[src/rtl/commit_trace_tx.sv]
// commit_trace_tx: commit-trace FIFO streaming retired {pc, rd, data, seq} records to a valid/ready sink.
// Define COMMIT_TRACE_STALL_EN to drive stall_req from occupancy; otherwise it is tied 0.
module commit_trace_tx #(
  parameter int DEPTH = 8,
  parameter int XLEN  = 32
) (
  input  logic            clk,
  input  logic            rst,
  input  logic            wb_valid,
  input  logic [XLEN-1:0] wb_pc,
  input  logic            wb_we,
  input  logic [4:0]      wb_rd,
  input  logic [XLEN-1:0] wb_data,
  output logic            trace_valid,
  input  logic            trace_ready,
  output logic [XLEN-1:0] trace_pc,
  output logic [4:0]      trace_rd,
  output logic [XLEN-1:0] trace_data,
  output logic [15:0]     trace_seq,
  output logic            stall_req,
  output logic [7:0]      drop_cnt
);
  localparam int AW = (DEPTH > 1) ? $clog2(DEPTH) : 1;
  localparam logic [AW:0] CNT_FULL = (AW+1)'(DEPTH);
  localparam logic [AW:0] CNT_HI = (AW+1)'(DEPTH - 1);
  logic [XLEN-1:0] pc_mem_q [DEPTH];
  logic [XLEN-1:0] data_mem_q [DEPTH];
  logic [4:0] rd_mem_q [DEPTH];
  logic [15:0] seq_mem_q [DEPTH];
  logic [AW-1:0] head_q, head_d, tail_q, tail_d;
  logic [AW:0] count_q, count_d;
  logic [15:0] seq_q, seq_d;
  logic [7:0] drop_q, drop_d;
  logic full, empty, push, pop;
  always_comb begin
    full = count_q == CNT_FULL;
    empty = count_q == '0;
    pop = !empty && trace_ready;
    push = wb_valid && (!full || pop);
    head_d = pop ? head_q + 1'b1 : head_q;
    tail_d = push ? tail_q + 1'b1 : tail_q;
    count_d = (push && !pop) ? count_q + 1'b1 : (pop && !push) ? count_q - 1'b1 : count_q;
    seq_d = wb_valid ? seq_q + 16'd1 : seq_q;
    drop_d = (wb_valid && !push && drop_q != 8'hFF) ? drop_q + 8'd1 : drop_q;
  end
  always_ff @(posedge clk or posedge rst) begin
    if (rst) begin
      head_q <= '0;
      tail_q <= '0;
      count_q <= '0;
      seq_q <= '0;
      drop_q <= '0;
    end else begin
      head_q <= head_d;
      tail_q <= tail_d;
      count_q <= count_d;
      seq_q <= seq_d;
      drop_q <= drop_d;
    end
  end
  // Storage needs no reset: outputs are masked whenever the FIFO is empty.
  always_ff @(posedge clk) begin
    if (push) begin
      pc_mem_q[tail_q] <= wb_pc;
      rd_mem_q[tail_q] <= wb_we ? wb_rd : 5'd0;
      data_mem_q[tail_q] <= wb_we ? wb_data : '0;
      seq_mem_q[tail_q] <= seq_q;
    end
  end
  assign trace_valid = !empty;
  assign trace_pc = empty ? '0 : pc_mem_q[head_q];
  assign trace_rd = empty ? 5'd0 : rd_mem_q[head_q];
  assign trace_data = empty ? '0 : data_mem_q[head_q];
  assign trace_seq = empty ? 16'd0 : seq_mem_q[head_q];
  assign drop_cnt = drop_q;
`ifdef COMMIT_TRACE_STALL_EN
  assign stall_req = count_q >= CNT_HI;
`else
  assign stall_req = 1'b0;
`endif
endmodule

[config.mk]
export PLATFORM = ihp-sg13g2
export DESIGN_NAME = commit_trace_tx
export DESIGN_NICKNAME = d
export VERILOG_FILES = /design/src/rtl/commit_trace_tx.sv
export SDC_FILE = /design/constraint.sdc
export NUM_CORES = 1
export LEC_CHECK = 0
export BUFFER_PORTS_ARGS = -buffer_cell sg13g2_buf_1
export CAP_MARGIN = 20
export CORE_MARGIN = 24
export CORE_UTILIZATION = 60
export DETAILED_ROUTE_END_ITERATION = 7
export PLACE_DENSITY = 0.88
export RECOVER_POWER = 100
export SYNTH_ARGS = -nofsm -noshare
export SYNTH_HDL_FRONTEND = slang
export SYNTH_SLANG_ARGS = --single-unit
[constraint.sdc]
create_clock -name clk -period 3.6 [get_ports clk]
set_clock_uncertainty 0.15 [all_clocks]
set_input_delay 0 -clock clk [delete_from_list [all_inputs] [get_ports clk]]
set_output_delay 0 -clock clk [all_outputs]
set_load 0.05 [all_outputs]
### Word level (Yosys, flattened, before mapping)

Memories as Yosys holds them, arrays and structs flattened.
Cells that the tools add are included.

* register bits: 34
* bits in writable memories: 680
* input bits: 74
* output and inout bits: 95
* logic and storage cells: 40
* memories kept: 4

Memories
* data_mem_q: words 8, bits a word 32, read ports 1, clocked after Yosys merged registers in 0, wr ports 1, line 27 `logic [XLEN-1:0] data_mem_q [DEPTH];`
* pc_mem_q: words 8, bits a word 32, read ports 1, clocked after Yosys merged registers in 0, wr ports 1, line 26 `logic [XLEN-1:0] pc_mem_q [DEPTH];`
* seq_mem_q: words 8, bits a word 16, read ports 1, clocked after Yosys merged registers in 0, wr ports 1, line 29 `logic [15:0] seq_mem_q [DEPTH];`
* rd_mem_q: words 8, bits a word 5, read ports 1, clocked after Yosys merged registers in 0, wr ports 1, line 28 `logic [4:0] rd_mem_q [DEPTH];`

* add/sub/neg operators: 6
* equal/unequal tests: 2
* muxes and demuxes: 10
* reductions and logical operators: 13

Operators by type and width (count)
* 32-bit two-way mux: 3
* 16-bit by 1-bit adder with 16-bit output (second input constant): 1
* 16-bit two-way mux: 1
* 5-bit two-way mux: 2
* 8-bit by 1-bit adder with 8-bit output (second input constant): 1
* 4-bit two-way mux: 2
* 8-bit inequality test (second input constant): 1
* 3-bit by 1-bit adder with 3-bit output (second input constant): 2
* 1-bit logical AND: 6
* 4-bit by 1-bit adder with 4-bit output (second input constant): 1
* 4-bit == test (second input constant): 1
* 1-bit zero test: 4
* 4-bit zero test: 1
* 4-bit by 1-bit subtractor with 4-bit output (second input constant): 1
* 1-bit two-way mux: 2
* 2-bit nonzero test: 1
* 1-bit logical OR: 1

### Longest topological paths before layout

Gate-level depths: netlist (run 1).

* depth in word-level cells: 9
* mapped depth: 10
* mapped depth without buffers: 5

### Worst setup path before layout (run 1)

OpenSTA, ideal clock, no wires.

* path kind: register -> register
* start point: reg count_q[0]
* end point: mem data_mem_q[1][0]
* setup time: 0.122 ns
* arrival: 1.170 ns
* required time: 3.328 ns
* slack: 2.158 ns
* cell stages (with the launch flop): 11
* path buffers: 6
* period minus slack after synthesis: 1.442 ns
* path through: dfrbpq_1 -> buf_8 -> or3_1 -> buf_4 -> o21ai_1 -> buf_4 -> nand2b_1 -> buf_8 -> buf_16 -> buf_16 -> mux2_1

* word-level cells in the longest chain between the ends: 7
* elaborated cells on any way between the ends: 9
* those cells by class: eq/ne: 1; mux: 2; reduce/logical: 6

Ends and longest elaborated chain
* start: declaration: line 31 `logic [AW:0] count_q, count_d;`
* start signal: assignment: line 56 `count_q <= count_d;`
* 4-bit zero test: line 37 `empty = count_q == '0;`
* 1-bit zero test: line 38 `pop = !empty && trace_ready;`
* 1-bit logical AND: line 38
* 1-bit logical OR *: line 39 `push = wb_valid && (!full || pop);`
* 1-bit logical AND *: line 39
* 1-bit two-way mux *: line 63 `if (push) begin`
* 1-bit two-way mux *: line 66 `data_mem_q[tail_q] <= wb_we ? wb_data : '0;`
* end: declaration: line 27

Every way passes the cells marked *; elsewhere a longest branch is shown, timed or not.

### Worst setup path after layout (run 1)

* start point: reg head_q[0]
* end point: out trace_pc[19]

* word-level cells in the longest chain between the ends: 2

Ends and longest elaborated chain
* start: declaration: line 30 `logic [AW-1:0] head_q, head_d, tail_q, tail_d;`
* start signal: assignment: line 48 `head_q <= '0;`
* start signal: assignment: line 54 `head_q <= head_d;`
* memory read 8 x 32 bit
* 32-bit two-way mux: line 71 `assign trace_pc = empty ? '0 : pc_mem_q[head_q];`
* end: declaration: line 16 `output logic [XLEN-1:0] trace_pc,`

No other way between the ends.

==> impl_metrics.tcl, run 1 <==
set metrics [dict create \
    die_x_um 367 \
    nets 3330 \
    antenna_found_initial 0 \
    worstPathRequired_ps 3450 \
    antenna_left 0 \
    path_clk_slew_ps 20 \
    hp-class "flip-flop to flip-flop" \
    cts.path.max_buffers 3 \
    yosysTopAreaCell "dfrbpq_1" \
    htreeDepth 4 \
    row_count 83 \
    drv_fanout 1 \
    worstRegToRegCells 6 \
    vias 20015 \
    fin_crit_sh 0.782 \
    final_max_slew_viol_count 0 \
    grt_pass1_vias 22033 \
    overflow 0 \
    drc 0 \
    routabilityCongestion 0.517 \
    end_kind "output pin" \
    initial_core_util 0.610 \
    insertion_delay_ps 340 \
    synth_seq_cells 714 \
    tns_ps 0 \
    p_leak_nw 2340 \
    tightestPinTransition_ps 791 \
    violations "fanout limit" \
    boundaryPins 169 \
    yosysTopAreaCellShare 0.573 \
    tapCellCount 0 \
    yosys_most_used_dff "dfrbpq_1" \
    first_pass_iters 4 \
    hold_viol_final 0 \
    post-dp-hpwl_um 79100 \
    fin_crit_ps 2820 \
    cts_setup_buffers 0 \
    die-area_um2 135000 \
    finalWirelength_um 109000 \
    crit_path_max_fanout 8 \
    layout-drive-gt1-share 0.0359 \
    grt_first_pass_wirelength_um 167000 \
    grt-busiest-layer "Metal2" \
    netlist_area_um2 61000 \
    die_h_um 367 \
    syn2layout_area_growth_pct 17.8 \
    outcome "complete, but fails checks" \
    numCtsBuffers 107 \
    grt_setup_unrepaired "no" \
    clock_sinks 714 \
    dp.cells 3073 \
    netlist_top_cells_area "dfrbpq_1, mux2_1, mux4_1" \
    grt_use_metal3 0.163 \
    layout_setup_ws_ps 783 \
    crit_type "flip-flop to output pin" \
    numPortBuffers 167 \
    min_path_cells 1 \
    grt_max_degree 17 \
    setup_violations 0 \
    start_kind "flip-flop" \
    gr-usage-metal2 0.268 \
    maxCapViolations 0 \
    drt-initial-drc-count 903 \
    synth_seq_area_share 0.573 \
    utilization 0.719 \
    n_antenna_cell 0 \
    cp.arrival_ps 2670 \
    gr-usage-metal4 0.00183 \
    cts-root-buf "buf_16" \
    min-delay-start "seq_q[15]" \
    synthCells 2245 \
    viasPerCell 6.14 \
    startpoint "head_q[0]" \
    syn_area_per_cell_um2 27.2 \
    instances_no_fill 3261 \
    fmax_ghz 0.355 \
    coreArea_um2 100000 \
    power_density_nw_per_um2 464 \
    irDropWorstVdd_v 0.0111 \
    yosys_warnings 1 \
    grt.total_usage 0.106 \
    rr_startpoint "count_q[1]" \
    relSlewSlack 0.685 \
    cts_tree "done" \
    avgRoutedWirePerCell_um 33.5 \
    ys_types 32 \
    pre_cts_ws_ps 1320 \
]
==> critical path, stage by stage (launching register included) <==
cell      delay [ps]
dfrbpq_1         350
buf_1            290
buf_1            350
buf_1            300
buf_1            340
mux4_1           260
nand2b_1          80
a21oi_1          110
buf_1            240
==> power breakdown <==
part	total, mW	switching [mW]	internal, mW
combinational	9.89	4.71	5.17
clock	6.93	2.33	4.59
sequential	16.5	1.26	15.3
total	33.4	8.30	25.0
==> worst paths after layout <==
| check | slack, ps | to |
|---|---|---|
| worst max register to register | 1200 | data_mem_q[3][22] |
| worst min register to register | 130 | seq_q[15] |
| max in group asynchronous | 2420 | seq_q[1] |
| worst min-delay path | 130 | seq_q[15] |
| min in group asynchronous | 340 | tail_q[2] |
| worst max-delay path | 780 | trace_pc[19] |
==> flip-flops by register name, summed over array words and instances, names as in the netlist <==
name / cells
data_mem_q: 256
pc_mem_q: 256
seq_mem_q: 128
rd_mem_q: 40
seq_q: 16
drop_cnt: 8
count_q: 4
head_q: 3
tail_q: 3
==> through the flow <==
| step | total power [mW] | hold WS [ps] | area [um^2] |
|---|---|---|---|
| 2_1_floorplan | 24.3 | -14.4 | 66000 |
| 3_3_place_gp | 26.0 | 106 | 65600 |
| 3_5_place_dp | 26.4 | 115 | 65600 |
| 4_1_cts | 33.4 | 121 | 72000 |
| 5_1_grt | 34.5 | 142 | 71900 |
| 6_report | 33.4 | 128 | 71900 |
==> placed cells by master (no fill, tap or decap), types with 74 or more instances in the layout <==
| master | synthesis | layout |
|---|---|---|
| dfrbpq_1 | 714 | 714 |
| mux2_1 | 682 | 682 |
| tiehi | 1 | 680 |
| buf_1 | 136 | 406 |
| mux4_1 | 170 | 170 |
| buf_16 | 17 | 114 |
| nand2_1 | 100 | 100 |
| nand2b_1 | 91 | 91 |
| a21oi_1 | 91 | 91 |
| dlygate4sd3_1 | 0 | 74 |
==> repair_timing <==
item,in CTS,in global routing
gates resized for setup,0,0
endpoints found under the hold margin,569,0
hold buffers,74,0
==> cell type report <==
class                   instances  area [um^2]
flip-flops and latches        714        35000
fillers                      3801        28100
multi-input cells            1262        22600
clock buffers                 114         5170
tie cells                     681         4940
repair buffers                483         4180
inverters                       7         38.1
==> routing by layer <==
metal,vias to the layer above,routed length [um]
Metal5,-,0
Metal4,0,1880
Metal3,296,46400
Metal2,9564,61000
Metal1,10155,-
==> cell families after synthesis <==
family | after synthesis | share of synthesized area
xor+xnor | 25 | 0.00595
compound gates | 102 | 0.0153
flops | 714 | 0.573
simple gates | 283 | 0.0403
mux | 852 | 0.309
other cells | 2 | 0.000238
buf+inv | 267 | 0.0561
==> synthesized netlist by cell type (14+ instances only) <==
cell type    n
a21oi_1     91
and2_1      37
buf_1      136
buf_16      17
buf_2       48
buf_4       22
buf_8       37
dfrbpq_1   714
mux2_1     682
mux4_1     170
nand2_1    100
nand2b_1    91
nand3_1     14
xnor2_1     20
(Power assumes the default switching activity.)
==> run 2: changes to the inputs <==
==> constraint.sdc (replaced) <==
create_clock -name clk -period 2.7 [get_ports clk]
set_clock_uncertainty 0.15 [all_clocks]
set_input_delay 0 -clock clk [delete_from_list [all_inputs] [get_ports clk]]
set_output_delay 0 -clock clk [all_outputs]
set_load 0.05 [all_outputs]
==> run 2 against run 1 <==
  * The run still ends with fanout limit unresolved
  * Combinational power increased by 34%
  * Non-clock buffer count rose by 10
  * Setup slack got worse by 500 ps
  * Sequential share of layout area shrank 0.097 points
  * Critical path depth down 1
  * Register-to-register slack worse by 860 ps
==> impl_metrics.tcl, run 2 (synthesized netlist as in run 1, its figures left out) <==
set metrics [dict create \
    cts-root-buf "buf_16" \
    path_clk_slew_ps 20 \
    power_mw 44.6 \
    insertion_delay_ps 350 \
    fin_crit_ps 2420 \
    dpl_cell_area_um2 65800 \
    vias 20194 \
    seq_area_um2 35000 \
    relSlewSlack 0.668 \
    initial_core_util 0.610 \
    row_count 83 \
    tapCellCount 0 \
    clock_sinks 714 \
    p_leak_nw 2350 \
    utilization 0.720 \
    top_regs "data_mem_q (256), pc_mem_q (256), seq_mem_q (128)" \
    hold-path-endpoint "seq_q[15]" \
    overflow 0 \
    viasPerCell 6.17 \
    nets 3340 \
    grt_setup_unrepaired "no" \
    die-area_um2 135000 \
    violations "fanout limit" \
    tns_ps 0 \
    n_antenna_cell 0 \
    grt_first_pass_wirelength_um 167000 \
    fmax_ghz 0.414 \
    reg2reg_to "data_mem_q[3][18]" \
    cts-resized-gates 0 \
    coreArea_um2 100000 \
    cts.path.max_buffers 3 \
    finalWirelength_um 110000 \
    post-dp-hpwl_um 78500 \
    grt.total_usage 0.106 \
    worstRegToRegCells 6 \
    worstPathRequired_ps 2550 \
    grt_pass1_vias 22058 \
    stdcell_area_um2 72000 \
    fill_cells 3694 \
    htreeDepth 4 \
    rr_startpoint "count_q[1]" \
    drv_fanout 1 \
    crit_type "flip-flop to output pin" \
    cp.arrival_ps 2270 \
    avgRoutedWirePerCell_um 33.7 \
    outcome "complete, but fails checks" \
    irDropWorstVdd_v 0.00756 \
    antenna_found_initial 0 \
    maxCapViolations 0 \
    ff2ff_setup_slack_ps 340 \
    power_density_nw_per_um2 619 \
    hold_viol_final 0 \
    final_max_slew_viol_count 0 \
    drc 0 \
    min-delay-start "seq_q[15]" \
    grt_max_degree 17 \
    die_x_um 367 \
    drt-initial-drc-count 1059 \
    syn2layout_area_growth_pct 18.1 \
    numPortBuffers 167 \
    cts_tree "done" \
    antenna_left 0 \
    layout_commonest_cell "dfrbpq_1" \
    final_cell_mix "dfrbpq_1, mux2_1, tiehi, buf_1, mux4_1" \
    routabilityCongestion 0.520 \
    tightestPinTransition_ps 831 \
    start_kind "flip-flop" \
    boundaryPins 169 \
    layout-drive-gt1-share 0.0400 \
    first_pass_iters 5 \
    min_path_cells 1 \
    setup_violations 0 \
    hold-worst-slack_ps 129 \
    die_h_um 367 \
    multi_input_area_um2 22600 \
    end_kind "output pin" \
    crit_path_max_fanout 8 \
    numCtsBuffers 107 \
    fin_crit_sh 0.895 \
    hp-class "flip-flop to flip-flop" \
]
run 2: changes by cell type in the layout (fill, tap and decap cells not counted):
cell,delta
dlygate4sd3_1,+1
buf_8,+1
buf_2,+9
buf_1,-5
buf_4,+4
run 2: routing by layer:
metal	share of wire	routed length [um]	vias to the layer above	global-route usage
Metal1	-	-	10186	-
Metal2	0.56	61500	9594	0.270
Metal3	0.42	46300	408	0.163
Metal4	0.023	2500	6	0.00139
Metal5	0.00021	23	-	0
run 2: how the worst max path moves through the flow:
stage,start,to,depth (start not counted)
after floorplan,count_q[0],data_mem_q[1][0],10
after global placement,count_q[1],pc_mem_q[6][16],6
after detailed placement,count_q[1],pc_mem_q[6][0],6
after CTS,head_q[1],trace_rd[1],7
after global routing,head_q[0],trace_seq[2],6
final,head_q[0],trace_data[26],7
run 2: critical path: stages (launching register included):
cell,delay [ps]
dfrbpq_1,360
buf_1,290
buf_1,190
buf_1,370
mux4_1,270
nand2b_1,60
a21oi_1,140
buf_1,260
run 2: report_power, final:
part / internal, mW / switching [mW]
Combinational: 6.93 / 6.36
Clock: 6.12 / 3.10
Sequential: 20.4 / 1.71
Total: 33.4 / 11.2
run 2: repair_timing:
action	4_1_cts	5_1_grt
hold buffers	75	0
setup buffers	0	0
hold endpoints to repair	578	0
run 2: per-stage QoR:
stage / worst slack [ps] / instances
5_1_grt: 132 / 3271
6_report: 282 / 3271
2_1_floorplan: 1260 / 2924
4_1_cts: 373 / 3271
3_3_place_gp: 604 / 3082
3_5_place_dp: 556 / 3082
run 2: area by class of cell:
cell class                 count  share of cell area
clock buffer                 114              0.0718
inverter                       7            0.000529
multi-input combinational   1262               0.314
sequential                   714               0.486
tie                          681              0.0686
timing repair buffer         493              0.0600
==> run 3: changes to the inputs <==
--- a/config.mk
+++ b/config.mk
@@ -8,10 +8,11 @@
 export BUFFER_PORTS_ARGS = -buffer_cell sg13g2_buf_1
 export CAP_MARGIN = 20
 export CORE_MARGIN = 24
-export CORE_UTILIZATION = 60
+export CORE_UTILIZATION = 55
 export DETAILED_ROUTE_END_ITERATION = 7
-export PLACE_DENSITY = 0.88
+export PLACE_DENSITY = 0.82
 export RECOVER_POWER = 100
+export SKIP_CTS_REPAIR_TIMING = 1
 export SYNTH_ARGS = -nofsm -noshare
 export SYNTH_HDL_FRONTEND = slang
 export SYNTH_SLANG_ARGS = --single-unit
==> run 3 against run 2 <==
  * The run still ends with fanout limit unresolved
  * Register-to-register slack is essentially flat
  * Sequential power barely moved
  * Non-clock buffer count rose by 1
  * Fmax fell by 2.4%
  * Critical endpoint is now trace_data[8]
==> impl_metrics.tcl, run 3 (synthesized netlist as in run 1, its figures left out) <==
set metrics [dict create \
    outcome "complete, but fails checks" \
    violations "fanout limit" \
    routabilityCongestion 0.506 \
    clock_sinks 714 \
    layout-drive-gt1-share 0.0391 \
    top_regs "data_mem_q (256), pc_mem_q (256), seq_mem_q (128)" \
    overflow 0 \
    hold-worst-slack_ps 133 \
    final_cell_mix "dfrbpq_1, mux2_1, tiehi, buf_1, mux4_1" \
    die_h_um 381 \
    fin_crit_ps 2480 \
    rr_startpoint "count_q[1]" \
    switching_power_mw 11.0 \
    hold_viol_final 0 \
    seq_area_um2 35000 \
    path_clk_slew_ps 20 \
    power_density_nw_per_um2 617 \
    row_count 87 \
    p_int_mw 33.4 \
    finalWirelength_um 109000 \
    fmax_ghz 0.404 \
    grt_max_degree 17 \
    antenna_left 0 \
    boundaryPins 169 \
    htreeDepth 4 \
    final_max_slew_viol_count 0 \
    irDropWorstVdd_v 0.0152 \
    grt_pass1_vias 21399 \
    drt-initial-drc-count 841 \
    end_kind "output pin" \
    initial_core_util 0.558 \
    numPortBuffers 167 \
    crit_path_max_fanout 8 \
    seq_power_share 0.495 \
    post-dp-hpwl_um 79000 \
    vias 19622 \
    nets 3341 \
    endpoint "trace_data[8]" \
    clockPowerShare 0.207 \
    grt.total_usage 0.0959 \
    utilization 0.658 \
    reg2reg_to "pc_mem_q[6][18]" \
    die_x_um 381 \
    syn2layout_area_growth_pct 18.0 \
    fill_cells 4600 \
    avgRoutedWirePerCell_um 33.3 \
    hp-class "flip-flop to flip-flop" \
    multi_input_area_um2 22600 \
    cts-root-buf "buf_16" \
    insertion_delay_ps 340 \
    die-area_um2 145000 \
    cts_tree "done" \
    wl_metal3_um 48000 \
    drc 0 \
    worstRegToRegCells 7 \
    p_sw_frac 0.248 \
    dpl_cell_area_um2 65800 \
    antenna_found_initial 0 \
    start_kind "flip-flop" \
    stdcell_area_um2 72000 \
    relSlewSlack 0.654 \
    worstPathRequired_ps 2550 \
    grt_setup_unrepaired "no" \
    tapCellCount 0 \
    grt_first_pass_wirelength_um 163000 \
    n_antenna_cell 0 \
    ff2ff_setup_slack_ps 340 \
    crit_type "flip-flop to output pin" \
    tns_ps 0 \
    cts.path.max_buffers 3 \
    coreArea_um2 109000 \
    pwr-share-comb 0.298 \
    wl_metal2_um 59200 \
    maxCapViolations 0 \
    tightestPinTransition_ps 867 \
    startpoint "head_q[0]" \
    layout_commonest_cell "dfrbpq_1" \
    drv_fanout 1 \
    fin_crit_sh 0.918 \
    first_pass_iters 5 \
    pre_cts_ws_ps 489 \
    viasPerCell 6.00 \
    p_leak_nw 2900 \
    layout_setup_ws_ps 222 \
    setup_violations 0 \
    cp.arrival_ps 2330 \
    numCtsBuffers 107 \
    wl_metal4_um 1720 \
]
run 3: changes by cell type in the layout (fill, tap and decap cells not counted), sizes merged:
cell / before / now
buf: 532 / 533
run 3: power groups by stage:
stage / clock (mW) / combinational, mW / sequential [mW]
after floorplan: 0 / 11.1 / 21.4
after global placement: 0 / 12.9 / 21.9
after detailed placement: 0 / 13.2 / 22.1
after CTS: 9.26 / 13.3 / 22.0
after global routing: 9.63 / 14.1 / 22.3
final: 9.22 / 13.2 / 22.0
run 3: area by class of cell:
cell class,count,share of cell area
sequential,714,0.486
multi-input combinational,1262,0.314
clock buffer,114,0.0718
tie,681,0.0686
timing repair buffer,494,0.0599
inverter,7,0.000529
run 3: stage by stage:
step           total power, mW  cells
6_report                  44.5   3272
5_1_grt                   46.1   3272
4_1_cts                   44.6   3197
3_5_place_dp              35.3   3083
3_3_place_gp              34.8   3083
2_1_floorplan             32.4   2924
run 3: worst min path at each step:
stage / from / end / slack (ps) / cells past startpoint
2_1_floorplan: wb_valid / count_q[3] / -10 / 2
3_3_place_gp: seq_q[15] / seq_q[15] / 120 / 1
3_5_place_dp: seq_q[15] / seq_q[15] / 120 / 1
4_1_cts: wb_pc[11] / pc_mem_q[5][11] / -260 / 2
5_1_grt: wb_pc[9] / pc_mem_q[1][9] / 120 / 3
6_report: seq_q[15] / seq_q[15] / 130 / 1
run 3: per-layer routing:
layer | part of all wire | vias up | track usage
Metal5 | 0.00030 | - | 0
Metal4 | 0.016 | 3 | 0.00108
Metal3 | 0.44 | 241 | 0.154
Metal2 | 0.54 | 9202 | 0.237
Metal1 | - | 10176 | -
run 3: critical path: stages (launching register included):
cell and delay (ps):
dfrbpq_1 320, buf_1 300, buf_1 320, buf_1 350, mux4_1 250, nand2b_1 70
a21oi_1 130, buf_1 250
